**config.mk**
```make
export PLATFORM = asap7
export DESIGN_NAME = cm0_sys_reset_ctrl
export DESIGN_NICKNAME = d
export VERILOG_FILES = /design/src/rtl/cm0_sys_reset_ctrl.sv
export SDC_FILE = /design/constraint.sdc
export NUM_CORES = 1
export LEC_CHECK = 0
export BUFFER_PORTS_ARGS = -buffer_cell BUFx4_ASAP7_75t_R
export CAP_MARGIN = 20
export CORE_ASPECT_RATIO = 0.9
export CORE_MARGIN = 1
export CORE_UTILIZATION = 60
export CORNER = TC
export CTS_CLUSTER_DIAMETER = 40
export CTS_CLUSTER_SIZE = 10
export DETAILED_ROUTE_END_ITERATION = 6
export PLACE_DENSITY = 0.84
export SYNTH_ARGS = -nofsm -noshare
export SYNTH_HDL_FRONTEND = slang
export SYNTH_SLANG_ARGS = --single-unit
```
**constraint.sdc**
```tcl
# times in ps, capacitances in fF
create_clock -name CLK -period 590 [get_ports CLK]
set_input_delay 29.5 -clock CLK [delete_from_list [all_inputs] [get_ports CLK]]
set_output_delay 29.5 -clock CLK [all_outputs]
set_load 1 [all_outputs]
```
**src/rtl/cm0_sys_reset_ctrl.sv**
```systemverilog
// System reset request controller: merges POR, SYSRESETREQ, watchdog and lockup
// into one minimum-width, flop-driven active-low SYSRSTn and records the reset cause.
module cm0_sys_reset_ctrl #(
    parameter int unsigned HOLD_CYCLES   = 16,
    parameter bit          LOCKUP_RST_EN = 1'b0,
    parameter bit          WDOG_PRESENT  = 1'b1
) (
    input  logic       CLK,
    input  logic       RSTIN,
    input  logic       RSTBYPASS,
    input  logic       SYSRESETREQ,
    input  logic       WDOGRESREQ,
    input  logic       LOCKUP,
    input  logic       CAUSE_CLR,
    output logic       SYSRSTn,
    output logic [3:0] RST_CAUSE,
    output logic       RST_BUSY
);

    localparam logic [7:0] CNT_LAST = 8'(HOLD_CYCLES - 1);

    typedef enum logic [1:0] {
        ST_RUN      = 2'd0,
        ST_ASSERT   = 2'd1,
        ST_WAIT_REL = 2'd2
    } state_t;

    state_t     state_q, state_d;
    logic [7:0] cnt_q, cnt_d;
    logic       sysrstn_q, sysrstn_d;
    logic [3:0] cause_q, cause_d;
    logic       busy_q;

    logic       lockup_m;
    logic       wdog_m;
    logic       req;
    logic [3:0] src;

    assign lockup_m = LOCKUP_RST_EN & LOCKUP;
    assign wdog_m   = WDOG_PRESENT & WDOGRESREQ;
    assign req      = SYSRESETREQ | wdog_m | lockup_m;
    assign src      = {1'b0, lockup_m, wdog_m, SYSRESETREQ};

    always_comb begin
        state_d   = state_q;
        cnt_d     = cnt_q;
        sysrstn_d = sysrstn_q;
        cause_d   = cause_q;
        case (state_q)
            ST_RUN: begin
                sysrstn_d = 1'b1;
                if (req) begin
                    state_d   = ST_ASSERT;
                    cnt_d     = 8'd0;
                    sysrstn_d = 1'b0;
                    cause_d   = src;
                end else if (CAUSE_CLR) begin
                    cause_d = 4'b0000;
                end
            end
            ST_ASSERT: begin
                sysrstn_d = 1'b0;
                cause_d   = cause_q | src;
                // Counter parks at its last value, so it can never wrap.
                if (cnt_q == CNT_LAST) begin
                    if (req) begin
                        state_d = ST_WAIT_REL;
                    end else begin
                        state_d   = ST_RUN;
                        sysrstn_d = 1'b1;
                    end
                end else begin
                    cnt_d = cnt_q + 8'd1;
                end
            end
            ST_WAIT_REL: begin
                sysrstn_d = 1'b0;
                cause_d   = cause_q | src;
                if (!req) begin
                    state_d   = ST_RUN;
                    sysrstn_d = 1'b1;
                end
            end
            default: begin
                state_d   = ST_ASSERT;
                cnt_d     = 8'd0;
                sysrstn_d = 1'b0;
            end
        endcase
    end

    always_ff @(posedge CLK or negedge RSTIN) begin
        if (!RSTIN) begin
            state_q   <= ST_ASSERT;
            cnt_q     <= 8'd0;
            sysrstn_q <= 1'b0;
            cause_q   <= 4'b1000;
            busy_q    <= 1'b1;
        end else begin
            state_q   <= state_d;
            cnt_q     <= cnt_d;
            sysrstn_q <= sysrstn_d;
            cause_q   <= cause_d;
            busy_q    <= (state_d != ST_RUN);
        end
    end

    // Functional path is the bare flop; the bypass mux is a DFT-only override.
    assign SYSRSTn   = RSTBYPASS ? RSTIN : sysrstn_q;
    assign RST_CAUSE = cause_q;
    assign RST_BUSY  = busy_q;

endmodule

```
==> results of run 1 <==
routing by layer:
metal	global-route usage, %	up-vias	wire length, um
M5	2.14	0	6
M6	0	0	0
M7	0	-	0
M2	12.8	464	65
M1	-	324	-
M3	11.6	53	101
M4	2.16	12	21
report_power, final:
| group | total [W] | internal (W) | leakage [nW] | switching (W) |
|---|---|---|---|---|
| Combinational | 0.00000395 | 0.00000168 | 9.72 | 0.00000227 |
| Clock | 0.0000160 | 0.00000690 | 0.273 | 0.00000913 |
| Sequential | 0.0000226 | 0.0000226 | 2.80 | 0 |
| Total | 0.0000426 | 0.0000312 | 12.8 | 0.0000114 |
flip-flops by register name, summed over array words and instances (netlist names):
signal     count
RST_BUSY       1
RST_CAUSE      3
cnt_q          8
state_q        2
sysrstn_q      1
cells by family (layout without fill, tap and decap cells):
logic type	Yosys count	after routing	synth area share, %
other	2	16	0.703
buffers and inverters	21	33	9.95
AO/OA/AOI/OAI	21	21	18.6
XOR/XNOR	2	2	2.69
flip-flops	15	15	45.7
AND/OR/NAND/NOR	25	25	22.4
final timing paths:
check,slack (ps),cells past startpoint,startpoint,to
min in group CLK,24,2,SYSRESETREQ,state_q[1]
worst max register to register,341,4,state_q[0],cnt_q[4]
worst min register to register,59,1,RST_CAUSE[3],RST_CAUSE[3]
worst min-delay path,17,3,RSTIN,cnt_q[4]
worst max-delay path,341,4,state_q[0],cnt_q[4]
max in group asynchronous,536,3,RSTIN,RST_BUSY
cell type report:
cell class              instances  area share (%)
flip-flops and latches         15            38.0
well taps                      30            5.85
tie cells                      16            4.68
multi-input cells              48            36.4
repair buffers                 12            7.80
clock buffers                   4            1.95
inverters                      17            5.36
Yosys cell counts (all sizes together):
cell type	n
TIEHI	1
AND3	4
AND5	2
XNOR2	2
AO21	7
OAI22	2
OR3	4
INV	17
OA211	1
NAND2	1
AO32	3
OA21	4
BUF	4
OR2	3
OA22	1
DFFASRHQN	15
NOR2	3
TIELO	1
AND2	3
OAI21	2
NOR3	2
AO221	1
OR4	2
AND4	1
critical path, delay by kind of cell, from the launching register on:
| family | cells | cell delay (ps) |
|---|---|---|
| flip-flops | 1 | 81 |
| AO/OA/AOI/OAI | 2 | 57 |
| AND/OR/NAND/NOR | 1 | 52 |
| buffers and inverters | 1 | 42 |
through the flow:
stage / hold slack [ps] / power, W / std cells
3_5_place_dp: 36.8 / 0.0000270 / 136
4_1_cts: 0.831 / 0.0000427 / 141
6_report: 16.7 / 0.0000426 / 142
3_3_place_gp: 37.1 / 0.0000270 / 136
5_1_grt: 16.2 / 0.0000439 / 142
2_1_floorplan: 2.83 / 0.0000250 / 100
==> metrics.md, run 1 <==
| Metric | Value |
|---|---|
| Setup Fix Bufs, Post-CTS | 0 |
| Clk root buf | BUFx2 |
| DRT iter0 DRCs | 11 |
| Core area | 19.2 sq um |
| Post-Synthesis Cells | 86 |
| CTS Sinks | 15 |
| GP Congestion | 0.478 |
| Routed len/inst | 1.37 um |
| FF+latch count, synth | 15 |
| Worst hold path class | in2async |
| Final min period | 249 ps |
| Largest cells by area after synthesis | DFFASRHQNx1, INVx1, AO21x1 |
| CP Class | reg2reg |
| Via count | 853 |
| Port-buffer cells | 10 |
| Layout area overhead | 20.1% |
| Pwr per Cell Area | 2850 nW/um^2 |
| Post-route setup TNS | 0 ps |
| Fmax | 4.01 GHz |
| CP endpoint kind | register |
| Die X | 6.80 um |
| Startpoint class of the critical path | register |
| Vias in the first global route | 762 |
| Yosys cell types | 30 |
| Static Leak | 12.8 nW |
| Most common cell after layout, fill and taps aside | INVx1 |
| Initial Util | 64.7% |
| Synth top area share | 45.7% |
| Pre-CTS setup slack | 345 ps |
| Share of cells above drive strength 1 | 28.6% |
| First drt pass iteration count | 2 |
| Multi-input combinational cell area | 5.44 sq um |
| Clock transition at path regs | 27 ps |
| Max-Cap Viols | 0 |
| Final wirelength | 194 um |
| Req. time, crit path | 616 ps |
| Hold_buf cts | 1 |
| Largest net degree at the start of global routing | 17 |
| Maximum vdd ir drop | 0.00110 V |
| Post-route design area | 15.0 sq um |
| First-pass GRT wire length | 312 um |
| Most frequent cells in the layout | INVx1, DFFASRHQNx1, TIEHIx1 |
| Final hold violations | 0 |
| Fill cell count | 94 |
| Sequential Area | 5.69 sq um |
| Register area share after synthesis | 45.7% |
| Cts bufs inserted | 3 |
| Critical Path Max Stage Delay | 81 ps |
| Cell Rows | 15 |
| RSZ-0062 raised after global routing | no |
| Arr. time, crit path | 275 ps |
| Clock Latency Late Sink | 43 ps |
| Die area | 43.0 sq um |
| Detailed-route DRC error count | 0 |
| Status | finished clean |
| CP max-delay cell | DFFASRHQNx1 |
| Die Y | 6.32 um |
| Yosys warnings | 1 |
| Clock skew | 3.64 ps |
| Net count, final | 120 |
| Setup violators final | 0 |
| Final Cycle Share | 42.2% |
| Crit-path cells | INVx1 -> AND5x2 -> AO221x1 -> AO32x1 |
| Fin. max-slew vios | 0 |
| Final core utilization | 77.7% |
| Post-synth top area cell | DFFASRHQNx1 |
| H-tree Lvls | 1 |
| Placed standard-cell area | 14.5 sq um |
| Final ANT Viol Nets | 0 |
| Relative slew slack | 72.1% |
| Num ports | 13 |
| Mapped Avg Cell Area | 0.145 sq um |
| Mapped Area | 12.5 sq um |
| Setup ws final | 341 ps |
| Critical path peak fanout | 7 |
| Detail Placement HPWL | 146 um |
| Clock buffer depth | 2 |
| Total congestion overflow | 0 |
| CTS tree | built |
| Total track usage | 5.84% |
| Post-cts sizing count | 0 |
| Antenna diode count | 0 |
| Worst Max-Slew Pin Slew | 89.3 ps |
| Via density | 6.01 |
(Power assumes the default switching activity.)
==> run 2, diff against run 1 <==
--- a/config.mk
+++ b/config.mk
@@ -9,12 +9,12 @@
 export CAP_MARGIN = 20
 export CORE_ASPECT_RATIO = 0.9
 export CORE_MARGIN = 1
-export CORE_UTILIZATION = 60
+export CORE_UTILIZATION = 56
 export CORNER = TC
 export CTS_CLUSTER_DIAMETER = 40
 export CTS_CLUSTER_SIZE = 10
 export DETAILED_ROUTE_END_ITERATION = 6
-export PLACE_DENSITY = 0.84
+export PLACE_DENSITY = 0.79
 export SYNTH_ARGS = -nofsm -noshare
 export SYNTH_HDL_FRONTEND = slang
 export SYNTH_SLANG_ARGS = --single-unit
==> constraint.sdc (replaced) <==
# times in ps, capacitances in fF
create_clock -name CLK -period 240 [get_ports CLK]
set_input_delay 12 -clock CLK [delete_from_list [all_inputs] [get_ports CLK]]
set_output_delay 12 -clock CLK [all_outputs]
set_load 1 [all_outputs]
==> metrics.md, run 2 (same netlist as run 1, synthesis figures left out) <==
| Metric | Value |
|---|---|
| Status | finished clean |
| Final min period | 229 ps (-19.8 ps) |
| Fill cell count | 123 (+31%) |
| H-tree Lvls | 1 (unchanged) |
| CP Class | reg2reg |
| Clock buffer depth | 2 (unchanged) |
| Clk root buf | BUFx2 |
| Detail Placement HPWL | 173 um (+18%) |
| Relative slew slack | 75.0% (+2.9 points) |
| Critical path peak fanout | 4 (-3) |
| Clock skew | 3.05 ps (-0.590 ps) |
| Arr. time, crit path | 253 ps (-22 ps) |
| Clock transition at path regs | 26 ps (about the same) |
| CTS Sinks | 15 (unchanged) |
| Final hold violations | 0 (unchanged) |
| Pwr per Cell Area | 6580 nW/um^2 (+130%) |
| Vias in the first global route | 907 (+19%) |
| Multi-input combinational cell area | 5.44 sq um (unchanged) |
| Final ANT Viol Nets | 0 (unchanged) |
| Hold_buf cts | 2 (+1) |
| First drt pass iteration count | 2 (unchanged) |
| Net count, final | 130 (+8.3%) |
| Via density | 5.78 (-3.8%) |
| Layout area overhead | 27.6% |
| Cell Rows | 16 (+1) |
| Port-buffer cells | 10 (unchanged) |
| Most frequent cells in the layout | INVx1, DFFASRHQNx1, TIEHIx1 |
| Die X | 6.97 um (+2.5%) |
| Total track usage | 6.43% (+0.60 points) |
| Core area | 21.2 sq um (+10%) |
| Sequential Area | 5.69 sq um (unchanged) |
| Worst hold path class | in2reg |
| Setup Fix Bufs, Post-CTS | 0 (unchanged) |
| Final wirelength | 216 um (+11%) |
| Die Y | 6.47 um (+2.4%) |
| Antenna diode count | 0 (unchanged) |
| Cts bufs inserted | 3 (unchanged) |
| CP endpoint kind | register |
| First-pass GRT wire length | 368 um (+18%) |
| Share of cells above drive strength 1 | 34.4% (+5.9 points) |
| Initial Util | 58.7% (-6.0 points) |
| Placed standard-cell area | 15.5 sq um (+6.4%) |
| Worst Max-Slew Pin Slew | 80.0 ps (-9.34 ps) |
| Fmax | 4.36 GHz (+8.6%) |
| Final Cycle Share | 95.6% (+53 points) |
| Die area | 45.1 sq um (+4.9%) |
| CTS tree | built |
| Max-Cap Viols | 0 (unchanged) |
| Post-route setup TNS | 0 ps (unchanged) |
| Fin. max-slew vios | 0 (unchanged) |
| Static Leak | 14.8 nW (+16%) |
| DRT iter0 DRCs | 32 (+21) |
| Startpoint class of the critical path | register |
| Most common cell after layout, fill and taps aside | INVx1 |
| Largest net degree at the start of global routing | 16 (-1) |
| Max reg flops | 8 (unchanged) |
| Num ports | 13 (unchanged) |
| Total congestion overflow | 0 (unchanged) |
| Detailed-route DRC error count | 0 (unchanged) |
| Post-route design area | 15.9 sq um (+6.2%) |
| GP Congestion | 0.504 (+5.5%) |
| Most flops, register | cnt_q |
| Clock Latency Late Sink | 42 ps (about the same) |
| Setup violators final | 0 (unchanged) |
| Req. time, crit path | 264 ps (-352 ps) |
| Routed len/inst | 1.40 um (+2.7%) |
| Via count | 890 (+4.3%) |
| RSZ-0062 raised after global routing | no |
| Post-cts sizing count | 0 (unchanged) |
| Maximum vdd ir drop | 0.00307 V (+180%) |
run 2: power breakdown:
part | internal [W] | switching (W) | total, W | leakage, nW
Sequential | 0.0000556 | 0 | 0.0000556 | 2.80
Clock | 0.0000170 | 0.0000222 | 0.0000392 | 0.273
Combinational | 0.00000411 | 0.00000558 | 0.00000970 | 11.8
Total | 0.0000767 | 0.0000278 | 0.000105 | 14.8
run 2: cell type report:
class | count | area share (%)
Inverter | 17 | 5.05
Tap cell | 32 | 5.87
Tie cell | 16 | 4.40
Multi-Input combinational cell | 48 | 34.2
Sequential cell | 15 | 35.8
Clock buffer | 4 | 1.83
Timing Repair Buffer | 22 | 12.8
run 2: path summary, 6_finish.rpt:
path / slack, ps / cells after the start / to / start
worst min register to register: 58 / 1 / RST_CAUSE[3] / RST_CAUSE[3]
max in group asynchronous: 186 / 3 / state_q[0] / RSTIN
worst min-delay path: 6 / 2 / state_q[1] / SYSRESETREQ
worst max register to register: 11 / 4 / cnt_q[7] / cnt_q[0]
worst max-delay path: 11 / 4 / cnt_q[7] / cnt_q[0]
min in group asynchronous: 10 / 3 / cnt_q[1] / RSTIN
run 2: worst max-delay path, stage by stage, from the launching register on:
cell         delay, ps
DFFASRHQNx1         74
OR4x1               53
OR4x1               46
XNOR2x1             24
OAI22x1             14
run 2: metrics by stage:
stage	std cells	hold WS (ps)	util, %	worst slack, ps	power [W]
2_1_floorplan	100	-14.7	-	7.38	0.0000616
5_1_grt	154	4.03	74.9	4.68	0.000108
4_1_cts	154	5.40	74.9	10.9	0.000105
6_report	154	5.70	74.9	10.6	0.000105
3_5_place_dp	148	20.1	72.8	10.8	0.0000665
3_3_place_gp	148	19.9	72.8	12.1	0.0000663
run 2: per-layer routing:
layer | wire, um | track usage [%]
M7 | 0 | 0
M6 | 0 | 0
M5 | 9 | 2.58
M4 | 18 | 1.73
M3 | 117 | 14.8
M2 | 70 | 12.0
==> run 3, diff against run 2 <==
--- a/config.mk
+++ b/config.mk
@@ -12,9 +12,8 @@
 export CORE_UTILIZATION = 56
 export CORNER = TC
 export CTS_CLUSTER_DIAMETER = 40
-export CTS_CLUSTER_SIZE = 10
 export DETAILED_ROUTE_END_ITERATION = 6
-export PLACE_DENSITY = 0.79
+export PLACE_DENSITY_LB_ADDON = 0.2
 export SYNTH_ARGS = -nofsm -noshare
 export SYNTH_HDL_FRONTEND = slang
 export SYNTH_SLANG_ARGS = --single-unit
==> metrics.md, run 3 (same netlist as run 1, synthesis figures left out) <==
| Metric | Value |
|---|---|
| Status | finished clean |
| Fmax | 4.35 GHz (-0.12%) |
| Clock power frac | 45.5% (+8.0 points) |
| Final min period | 230 ps (+0.265 ps) |
| Detailed-route DRC error count | 0 (unchanged) |
| Total congestion overflow | 0 (unchanged) |
| Maximum vdd ir drop | 0.00336 V (+9.6%) |
| Final core utilization | 75.1% (+0.21 points) |
| Setup violators final | 0 (unchanged) |
| Final wirelength | 193 um (-11%) |
| H-tree Lvls | 1 (unchanged) |
| Via density | 5.79 (+0.20%) |
| Max-Cap Viols | 0 (unchanged) |
| Static Leak | 14.9 nW (+0.20%) |
| Startpoint class of the critical path | register |
| DRT iter0 DRCs | 31 (-3.1%) |
| R2R setup slack | 10 ps (about the same) |
| Clk root buf | BUFx2 |
| Req. time, crit path | 265 ps (about the same) |
| Routed len/inst | 1.26 um (-10%) |
| Share of cells above drive strength 1 | 33.9% (-0.54 points) |
| Final Cycle Share | 95.7% (+0.11 points) |
| WHS | 3.78 ps (-1.92 ps) |
| Clock skew | 3.10 ps (+0.0563 ps) |
| Final ANT Viol Nets | 0 (unchanged) |
| Pwr per Cell Area | 7510 nW/um^2 (+14%) |
| Sequential power share | 46.4% (-6.8 points) |
| Cts bufs inserted | 3 (unchanged) |
| Max reg flops | 8 (unchanged) |
| Die area | 45.1 sq um (unchanged) |
| Most common cell after layout, fill and taps aside | INVx1 |
| GP Congestion | 0.491 (-2.7%) |
| Layout area overhead | 28.0% |
| CTS Sinks | 15 (unchanged) |
| Hold Path End | state_q[1] |
| Post-cts sizing count | 0 (unchanged) |
| Die X | 6.97 um (unchanged) |
| Comb pwr share | 8.0% (-1.3 points) |
| Most flops, register | cnt_q |
| Via count | 886 (-0.45%) |
| Worst Max-Slew Pin Slew | 76.0 ps (-3.96 ps) |
| CP endpoint kind | register |
| Num ports | 13 (unchanged) |
| Worst reg-to-reg path cell count | 4 (unchanged) |
| Final hold violations | 0 (unchanged) |
| M4 wire length | 18 um (unchanged) |
| Reg2reg end | cnt_q[7] |
| Antenna diode count | 0 (unchanged) |
| RSZ-0062 raised after global routing | no |
| Largest net degree at the start of global routing | 16 (unchanged) |
| M3 wire length | 104 um (-11%) |
| Clock transition at path regs | 28 ps (+2 ps) |
| Initial Util | 58.7% (unchanged) |
| Net count, final | 129 (-0.77%) |
| Most frequent cells in the layout | INVx1, DFFASRHQNx1, TIEHIx1 |
| Fin. max-slew vios | 0 (unchanged) |
| First drt pass iteration count | 2 (unchanged) |
| Pint | 0.0000900 W (+17%) |
| Vias in the first global route | 851 (-6.2%) |
| Hold Path Stages | 2 (unchanged) |
| CP Class | reg2reg |
| Cell Rows | 16 (unchanged) |
| Switch share | 24.8% (-1.8 points) |
| Clock buffer depth | 2 (unchanged) |
| Relative slew slack | 76.2% (+1.2 points) |
| Clock Latency Late Sink | 43 ps (about the same) |
| Detail Placement HPWL | 155 um (-10%) |
| P_sw | 0.0000297 W (+6.9%) |
| Post-route setup TNS | 0 ps (unchanged) |
| Critical path peak fanout | 4 (unchanged) |
| Total track usage | 5.61% (-0.82 points) |
| Arr. time, crit path | 254 ps (about the same) |
| Hold Path Origin | SYSRESETREQ |
| Die Y | 6.47 um (unchanged) |
| Worst hold path class | in2reg |
| Worst r2r src | cnt_q[2] |
| Port-buffer cells | 10 (unchanged) |
| First-pass GRT wire length | 333 um (-9.5%) |
| WL M2 | 65 um (-7.1%) |
| CTS tree | built |
| Core area | 21.2 sq um (unchanged) |
## run 3: metal layers
layer  vias to the layer above  share of wire, %  track usage (%)
M2                         476                34             10.9
M6                           0                 0                0
M7                           -                 0                0
M5                           0               2.6             1.63
M1                         342                 -                -
M3                          54                54             13.0
M4                          14               9.3             1.54
## run 3: worst max-delay path: stages (launching register included)
cell,delay (ps)
DFFASRHQNx1,74
OR4x1,52
OR4x1,46
XNOR2x1,24
OAI22x1,14
## run 3: final cells by class
type                            instances  area, sq um
Multi-Input combinational cell         48         5.44
Fill cell                             106         5.29
Tie cell                               16        0.700
Sequential cell                        15         5.69
Clock buffer                            4        0.423
Tap cell                               32        0.933
Inverter                               17        0.802
Timing Repair Buffer                   21         1.95
## run 3: power groups by stage
stage / combinational, W / sequential (W) / clock [W]
after floorplan: 0.00000408 / 0.0000575 / 0
after global placement: 0.00000884 / 0.0000575 / 0
after detailed placement: 0.00000896 / 0.0000575 / 0
after CTS: 0.00000950 / 0.0000556 / 0.0000548
after global routing: 0.0000102 / 0.0000555 / 0.0000577
final: 0.00000963 / 0.0000556 / 0.0000545
## run 3: how the worst max path moves through the flow
stage | start | end
after floorplan | cnt_q[4] | RST_BUSY
after CTS | cnt_q[2] | cnt_q[7]
final | cnt_q[2] | cnt_q[7]
after detailed placement | cnt_q[2] | cnt_q[7]
after global routing | cnt_q[2] | cnt_q[7]
after global placement | cnt_q[0] | cnt_q[7]
## run 3: what timing repair did
action / 4_1_cts / 5_1_grt
setup buffers: 0 / 0
hold endpoints to repair: 15 / 0
hold buffers: 2 / 0
## run 3: per-stage QoR
stage	power (W)	area [sq um]	std cells	worst slack (ps)
after global placement	0.0000663	15.4	147	13.0
after detailed placement	0.0000664	15.4	147	11.6
after CTS	0.000120	15.9	153	10.1
after floorplan	0.0000616	13.1	100	7.38
after global routing	0.000123	15.9	153	3.62
final	0.000120	15.9	153	10.3
